## src/rtl/aes_pkg.sv

```systemverilog
// Shared definitions for the AES key expander: key-length encodings, schedule
// geometry lookups, GF(2^8) xtime, FSM state type and the forward S-box.
package aes_pkg;

    localparam logic [1:0] KL_128 = 2'b00;
    localparam logic [1:0] KL_192 = 2'b01;
    localparam logic [1:0] KL_256 = 2'b10;

    typedef enum logic [1:0] {
        ST_IDLE   = 2'd0,
        ST_KEY    = 2'd1,
        ST_EXPAND = 2'd2,
        ST_FIN    = 2'd3
    } state_e;

    function automatic logic [3:0] get_nk(input logic [1:0] kl);
        case (kl)
            KL_192:  return 4'd6;
            KL_256:  return 4'd8;
            default: return 4'd4;
        endcase
    endfunction

    function automatic logic [5:0] get_total_words(input logic [1:0] kl);
        case (kl)
            KL_192:  return 6'd52;
            KL_256:  return 6'd60;
            default: return 6'd44;
        endcase
    endfunction

    function automatic logic [7:0] xtime(input logic [7:0] b);
        return {b[6:0], 1'b0} ^ (b[7] ? 8'h1b : 8'h00);
    endfunction

    localparam logic [7:0] SBOX [256] = '{
        8'h63, 8'h7c, 8'h77, 8'h7b, 8'hf2, 8'h6b, 8'h6f, 8'hc5, 8'h30, 8'h01, 8'h67, 8'h2b, 8'hfe, 8'hd7, 8'hab, 8'h76,
        8'hca, 8'h82, 8'hc9, 8'h7d, 8'hfa, 8'h59, 8'h47, 8'hf0, 8'had, 8'hd4, 8'ha2, 8'haf, 8'h9c, 8'ha4, 8'h72, 8'hc0,
        8'hb7, 8'hfd, 8'h93, 8'h26, 8'h36, 8'h3f, 8'hf7, 8'hcc, 8'h34, 8'ha5, 8'he5, 8'hf1, 8'h71, 8'hd8, 8'h31, 8'h15,
        8'h04, 8'hc7, 8'h23, 8'hc3, 8'h18, 8'h96, 8'h05, 8'h9a, 8'h07, 8'h12, 8'h80, 8'he2, 8'heb, 8'h27, 8'hb2, 8'h75,
        8'h09, 8'h83, 8'h2c, 8'h1a, 8'h1b, 8'h6e, 8'h5a, 8'ha0, 8'h52, 8'h3b, 8'hd6, 8'hb3, 8'h29, 8'he3, 8'h2f, 8'h84,
        8'h53, 8'hd1, 8'h00, 8'hed, 8'h20, 8'hfc, 8'hb1, 8'h5b, 8'h6a, 8'hcb, 8'hbe, 8'h39, 8'h4a, 8'h4c, 8'h58, 8'hcf,
        8'hd0, 8'hef, 8'haa, 8'hfb, 8'h43, 8'h4d, 8'h33, 8'h85, 8'h45, 8'hf9, 8'h02, 8'h7f, 8'h50, 8'h3c, 8'h9f, 8'ha8,
        8'h51, 8'ha3, 8'h40, 8'h8f, 8'h92, 8'h9d, 8'h38, 8'hf5, 8'hbc, 8'hb6, 8'hda, 8'h21, 8'h10, 8'hff, 8'hf3, 8'hd2,
        8'hcd, 8'h0c, 8'h13, 8'hec, 8'h5f, 8'h97, 8'h44, 8'h17, 8'hc4, 8'ha7, 8'h7e, 8'h3d, 8'h64, 8'h5d, 8'h19, 8'h73,
        8'h60, 8'h81, 8'h4f, 8'hdc, 8'h22, 8'h2a, 8'h90, 8'h88, 8'h46, 8'hee, 8'hb8, 8'h14, 8'hde, 8'h5e, 8'h0b, 8'hdb,
        8'he0, 8'h32, 8'h3a, 8'h0a, 8'h49, 8'h06, 8'h24, 8'h5c, 8'hc2, 8'hd3, 8'hac, 8'h62, 8'h91, 8'h95, 8'he4, 8'h79,
        8'he7, 8'hc8, 8'h37, 8'h6d, 8'h8d, 8'hd5, 8'h4e, 8'ha9, 8'h6c, 8'h56, 8'hf4, 8'hea, 8'h65, 8'h7a, 8'hae, 8'h08,
        8'hba, 8'h78, 8'h25, 8'h2e, 8'h1c, 8'ha6, 8'hb4, 8'hc6, 8'he8, 8'hdd, 8'h74, 8'h1f, 8'h4b, 8'hbd, 8'h8b, 8'h8a,
        8'h70, 8'h3e, 8'hb5, 8'h66, 8'h48, 8'h03, 8'hf6, 8'h0e, 8'h61, 8'h35, 8'h57, 8'hb9, 8'h86, 8'hc1, 8'h1d, 8'h9e,
        8'he1, 8'hf8, 8'h98, 8'h11, 8'h69, 8'hd9, 8'h8e, 8'h94, 8'h9b, 8'h1e, 8'h87, 8'he9, 8'hce, 8'h55, 8'h28, 8'hdf,
        8'h8c, 8'ha1, 8'h89, 8'h0d, 8'hbf, 8'he6, 8'h42, 8'h68, 8'h41, 8'h99, 8'h2d, 8'h0f, 8'hb0, 8'h54, 8'hbb, 8'h16
    };

endpackage

```

## src/rtl/aes_subword.sv

```systemverilog
// SubWord: four parallel S-box lookups on a 32-bit word, purely combinational.
module aes_subword
    import aes_pkg::*;
(
    input  logic [31:0] word_i,
    output logic [31:0] word_o
);

    always_comb begin
        for (int b = 0; b < 4; b++) begin
            word_o[8*b +: 8] = SBOX[word_i[8*b +: 8]];
        end
    end

endmodule

```

## src/rtl/aes_key_expander.sv

```systemverilog
// Word-serial AES-128/192/256 key schedule generator over a valid/ready stream.
// Optional schedule RAM with a read port is enabled by defining AES_KEXP_STORE_EN.
module aes_key_expander
    import aes_pkg::*;
#(
    parameter bit SUPPORT_256 = 1'b1,
    parameter bit OUT_REG     = 1'b1
) (
    input  logic         clock,
    input  logic         reset,
    input  logic         start,
    input  logic [1:0]   key_len,
    input  logic [255:0] key_in,
    output logic         word_valid,
    input  logic         word_ready,
    output logic [31:0]  word_out,
    output logic [5:0]   word_index,
    output logic         busy,
`ifdef AES_KEXP_STORE_EN
    input  logic [5:0]   rd_addr,
    output logic [31:0]  rd_data,
`endif
    output logic         done
);

    state_e        state_q, state_d;
    logic [1:0]    kl_q, kl_d, kl_sel;
    logic [255:0]  key_q, key_d;
    logic [5:0]    idx_q, idx_d;
    logic [2:0]    pos_q, pos_d;
    logic [7:0]    rcon_q, rcon_d;
    logic [31:0]   win_q [8];

    logic [3:0]    nk;
    logic [2:0]    nk_m1;
    logic [5:0]    total;
    logic [5:0]    nxt_idx;
    logic [31:0]   key_words [8];
    logic [31:0]   prev_word, sub_in, sub_out, t_word, nxt_word;
    logic          accept, shift_en;
    logic [31:0]   shift_word;

    // Unsupported and reserved encodings collapse onto AES-128.
    always_comb begin
        case (key_len)
            KL_192:  kl_sel = KL_192;
            KL_256:  kl_sel = SUPPORT_256 ? KL_256 : KL_128;
            default: kl_sel = KL_128;
        endcase
    end

    assign nk      = get_nk(kl_q);
    assign nk_m1   = 3'(nk - 4'd1);
    assign total   = get_total_words(kl_q);
    assign nxt_idx = idx_q + 6'd1;

    always_comb begin
        for (int k = 0; k < 8; k++) begin
            key_words[k] = key_q[255 - 32*k -: 32];
        end
    end

    // win_q[0] is the word currently presented, so win_q[Nk-1] is w[next-Nk].
    assign prev_word = win_q[0];
    assign sub_in    = (pos_q == 3'd0) ? {prev_word[23:0], prev_word[31:24]} : prev_word;

    aes_subword u_subword (
        .word_i (sub_in),
        .word_o (sub_out)
    );

    always_comb begin
        // NOTE: every combinational output gets a default first so no path can infer a latch.
        t_word = prev_word;
        if (pos_q == 3'd0) begin
            t_word = sub_out ^ {rcon_q, 24'h0};
        end else if (nk == 4'd8 && pos_q == 3'd4) begin
            t_word = sub_out;
        end
        nxt_word = (nxt_idx < {2'b00, nk}) ? key_words[nxt_idx[2:0]] : (win_q[nk_m1] ^ t_word);
    end

    assign word_valid = (state_q == ST_KEY) || (state_q == ST_EXPAND);
    assign busy       = word_valid;
    assign done       = (state_q == ST_FIN);
    assign accept     = word_valid && word_ready;

    always_comb begin
        state_d    = state_q;
        kl_d       = kl_q;
        key_d      = key_q;
        idx_d      = idx_q;
        pos_d      = pos_q;
        rcon_d     = rcon_q;
        shift_en   = 1'b0;
        shift_word = nxt_word;
        case (state_q)
            ST_IDLE: begin
                if (start) begin
                    state_d    = ST_KEY;
                    kl_d       = kl_sel;
                    key_d      = key_in;
                    idx_d      = 6'd0;
                    pos_d      = 3'd1;
                    rcon_d     = 8'h01;
                    shift_en   = 1'b1;
                    shift_word = key_in[255:224];
                end
            end
            ST_KEY, ST_EXPAND: begin
                if (accept) begin
                    if (idx_q == total - 6'd1) begin
                        state_d = ST_FIN;
                    end else begin
                        shift_en = 1'b1;
                        idx_d    = nxt_idx;
                        pos_d    = (pos_q == nk_m1) ? 3'd0 : pos_q + 3'd1;
                        if (pos_q == 3'd0) rcon_d = xtime(rcon_q);
                        if (nxt_idx >= {2'b00, nk}) state_d = ST_EXPAND;
                    end
                end
            end
            ST_FIN:  state_d = ST_IDLE;
            default: state_d = ST_IDLE;
        endcase
    end

    // NOTE: sequential state uses non-blocking assignments so all registers update together.
    always_ff @(posedge clock or posedge reset) begin
        if (reset) begin
            state_q <= ST_IDLE;
            kl_q    <= KL_128;
            key_q   <= '0;
            idx_q   <= '0;
            pos_q   <= '0;
            rcon_q  <= 8'h01;
        end else begin
            state_q <= state_d;
            kl_q    <= kl_d;
            key_q   <= key_d;
            idx_q   <= idx_d;
            pos_q   <= pos_d;
            rcon_q  <= rcon_d;
        end
    end

    always_ff @(posedge clock or posedge reset) begin
        if (reset) begin
            for (int k = 0; k < 8; k++) win_q[k] <= '0;
        end else if (shift_en) begin
            for (int k = 7; k > 0; k--) win_q[k] <= win_q[k-1];
            win_q[0] <= shift_word;
        end
    end

    generate
        if (OUT_REG) begin : g_out_reg
            logic [31:0] out_q;
            logic [5:0]  oidx_q;
            always_ff @(posedge clock or posedge reset) begin
                if (reset) begin
                    out_q  <= '0;
                    oidx_q <= '0;
                end else if (shift_en) begin
                    out_q  <= shift_word;
                    oidx_q <= idx_d;
                end
            end
            assign word_out   = out_q;
            assign word_index = oidx_q;
        end else begin : g_out_comb
            assign word_out   = win_q[0];
            assign word_index = idx_q;
        end
    endgenerate

`ifdef AES_KEXP_STORE_EN
    logic [31:0] sched_mem [60];
    logic [31:0] rd_data_q;

    // NOTE: the schedule RAM is deliberately not reset; it maps onto plain RAM and stale words stay readable.
    always_ff @(posedge clock) begin
        if (accept) sched_mem[idx_q] <= win_q[0];
    end

    always_ff @(posedge clock or posedge reset) begin
        if (reset) begin
            rd_data_q <= '0;
        end else begin
            rd_data_q <= (rd_addr < total) ? sched_mem[rd_addr] : '0;
        end
    end

    assign rd_data = rd_data_q;
`endif

endmodule

```

## config.mk

```make
export PLATFORM = asap7
export DESIGN_NAME = aes_key_expander
export DESIGN_NICKNAME = d
export VERILOG_FILES = /design/src/rtl/aes_pkg.sv /design/src/rtl/aes_subword.sv /design/src/rtl/aes_key_expander.sv
export SDC_FILE = /design/constraint.sdc
export NUM_CORES = 2
export LEC_CHECK = 0
export ABC_CLOCK_PERIOD_IN_PS = 4110
export BUFFER_PORTS_ARGS = -buffer_cell BUFx3_ASAP7_75t_R
export CAP_MARGIN = 20
export CORE_UTILIZATION = 40
export CORNER = BC
export DETAILED_ROUTE_END_ITERATION = 8
export PLACE_DENSITY = 0.6
export SLEW_MARGIN = 20
export SYNTH_ARGS = -nofsm -noshare
export SYNTH_HDL_FRONTEND = slang
export SYNTH_HIERARCHICAL = 1
export SYNTH_MINIMUM_KEEP_SIZE = 0
export SYNTH_SLANG_ARGS = --single-unit
```

## constraint.sdc

```tcl
# times in ps, capacitances in fF
create_clock -name clock -period 4110 [get_ports clock]
set_input_delay 822 -clock clock [delete_from_list [all_inputs] [get_ports clock]]
set_output_delay 822 -clock clock [all_outputs]
set_load 1 [all_outputs]
```

==> flow_summary.ini <==
[detailed_routing]
first_pass_iters = 5
antenna_left = 0
drc_errors = 0
drt_wl_total_um = 19100
dr_total_vias = 51700
drtIter0Drc = 1695
viasPerCell = 9.24
wl_per_cell_um = 3.41

[synth]
ys_ff_latch = 539
synth_cells = 4812
synthArstFlopShare_pct = 100
netlist-cell-type-count = 51
ys_seq_area_share_pct = 32.8
synth_comb_area_leader = compound AO/OA/AOI/OAI gates
avgSynthCellArea_um2 = 0.129
netlist_area_um2 = 623
synth_fa_ha_area_share_pct = 0.0632
ys_warn_count = 33
synth_compound_area_share_pct = 36.3
yosys.area_share.xor_xnor_pct = 1.42
synth_flop_cell = DFFASRHQNx1
yosys.area_share.simple_pct = 21.4

[timing]
setup_viol = 0
fin_crit_ps = 1218
holdWs_ps = 31.7
timing.fmax_mhz = 821
post-route-period-util_pct = 29.6
relSlewSlack_pct = 22.7
clock_skew_ps = 11.5
tns_ps = 0
finalHoldViolations = 0
worst_slew_pin_slew_ps = 247
slew_violations = 0
rsz0062_at_grt = false

[cts]
post-cts-setup-buffers = 0
ctsHoldBuffers = 0
cts_resized = 0
cts_sinks = 539
clock_latency_ps = 81
root_buffer = BUFx8
cts_tree = built
cts_buffers = 29
h-tree-depth = 1
clockBufferDepth = 3
path_clk_slew_ps = 15

[die]
initial_core_util_pct = 40.4
fp.dieH_um = 41.5
die_width_um = 41.5
io_pins = 303
num_rows = 145
dieArea_um2 = 1720
core_area_um2 = 1540

[layout]
areaGrowthSynthToFinish_pct = 5.85
utilization_pct = 42.7
multi_input_area_um2 = 369
final_layout_size_suffix_gt1_share_pct = 31.6
seqCellArea_um2 = 204
fill_cells = 7756
nets = 5473
num_antenna_cells = 0

[run]
cap_violations = 0

[outcome]
outcome = complete, no violations

[global_route]
grt_max_degree = 128
overflow = 0
grt_pass1_vias = 42800
grt_pass1_wl_um = 27500
track_usage_pct = 12.7

[placed_design]
dp_hpwl_um = 12700
gp_congestion = 0.606
io_buffer_count = 302

[worst_setup_path]
cp-end-kind = register
critPathKind = input pin to register
arrival_ps = 1277
start_kind = input pin
path_max_fanout = 88
required_ps = 4169

[worst_hold_path]
hold_path.class = register to register
-- cell usage after synthesis (all sizes together) (4+ instances only) --
master | count | share of area (%)
AND2 | 186 | 2.6
AND3 | 246 | 3.5
AND4 | 32 | 0.52
AND5 | 13 | 0.24
AO21 | 477 | 6.7
AO22 | 36 | 0.76
AO221 | 120 | 2.8
AO222 | 12 | 0.34
AO32 | 104 | 1.9
AOI21 | 200 | 3.7
AOI211 | 24 | 0.67
AOI22 | 21 | 0.49
AOI221 | 13 | 0.43
BUF | 529 | 6.8
DFFASRHQN | 539 | 33
INV | 162 | 1.2
NAND2 | 581 | 8.2
NOR2 | 121 | 1.7
OA21 | 623 | 10
OA211 | 174 | 3.3
OA22 | 41 | 0.96
OA222 | 25 | 0.70
OA33 | 8 | 0.19
OAI21 | 62 | 1.2
OAI22 | 79 | 1.8
OR2 | 85 | 1.2
OR3 | 197 | 2.8
OR4 | 31 | 0.51
OR5 | 4 | 0.075
XNOR2 | 36 | 0.93
XOR2 | 19 | 0.49
-- per-stage QoR --
stage | setup slack [ps] | instance area (µm²) | instances
3_3_place_gp | 2886 | 647 | 5540
3_5_place_dp | 2885 | 647 | 5540
2_1_floorplan | 1901 | 647 | 5350
4_1_cts | 2963 | 659 | 5591
5_1_grt | 2928 | 660 | 5594
6_report | 2892 | 660 | 5594
-- cell families (layout without fill, tap and decap cells) --
family | Yosys count | in the layout
adder cells (fa/ha/maj) | 3 | 3
AND/OR/NAND/NOR | 1501 | 1501
XOR/XNOR | 55 | 55
buffers and inverters | 691 | 572
flip-flops | 539 | 539
AO/OA/AOI/OAI | 2022 | 2022
other | 1 | 539
-- state kept, by name, summed over array words and instances, names as in the netlist --
signal      cells
state_q         2
key_q         256
pos_q           3
word_out       32
kl_q            2
rcon_q          8
win_q         224
word_index      6
idx_q           6
-- worst paths after layout --
path	startpoint	end	slack (ps)	cells after the start
worst max-delay path	start	key_q[171]	2892	6
worst min-delay path	win_q[214]	win_q[182]	32	1
worst max register to register	pos_q[2]	word_out[20]	3376	16
worst min register to register	win_q[214]	win_q[182]	32	1
max in group asynchronous	reset	rcon_q[0]	3094	5
min in group asynchronous	reset	key_q[103]	753	2
-- per-layer routing --
layer / GRT usage (%) / wire length (µm) / vias to the layer above / part of all wire [%]
M5: 1.37 / 384 / 2 / 2.0
M6: 0 / 0 / 0 / 0
M4: 3.65 / 2780 / 375 / 15
M7: 0 / 0 / - / 0
M3: 24.8 / 8960 / 4716 / 47
M2: 32.3 / 6950 / 29000 / 36
M1: - / - / 17700 / -
-- layout make-up --
class / count / area share, %
clock buffers: 42 / 1.70
flip-flops and latches: 539 / 31.0
clock inverters: 9 / 0.115
well taps: 363 / 1.60
tie cells: 539 / 3.57
repair buffers: 359 / 4.93
inverters: 162 / 1.13
multi-input cells: 3581 / 56.0
-- worst max-delay path, stage by stage --
cell     delay, ps
BUFx3           12
NAND3x2         80
BUFx3           58
BUFx3           68
BUFx6f          42
OA21x2          35
-- cell usage in the layout, fill, tap and decap left out, drive strengths merged, types with 4 or more instances in the layout --
cell type,count
AO222,12
OA21,623
OA211,174
AO221,120
AOI211,24
OR5,4
OA222,25
AND4,32
AND2,186
XNOR2,36
TIEHI,539
AOI221,13
OA22,41
AOI22,21
AND5,13
AO21,477
OR3,197
OR2,85
OR4,31
NAND2,581
AO22,36
AOI21,200
XOR2,19
OAI21,62
OA33,8
INV,171
DFFASRHQN,539
NOR2,121
AND3,246
OAI22,79
BUF,401
AO32,104
Power is not shown: default switching activity piles up to over one toggle a cycle in this logic, so the estimate is an artifact.
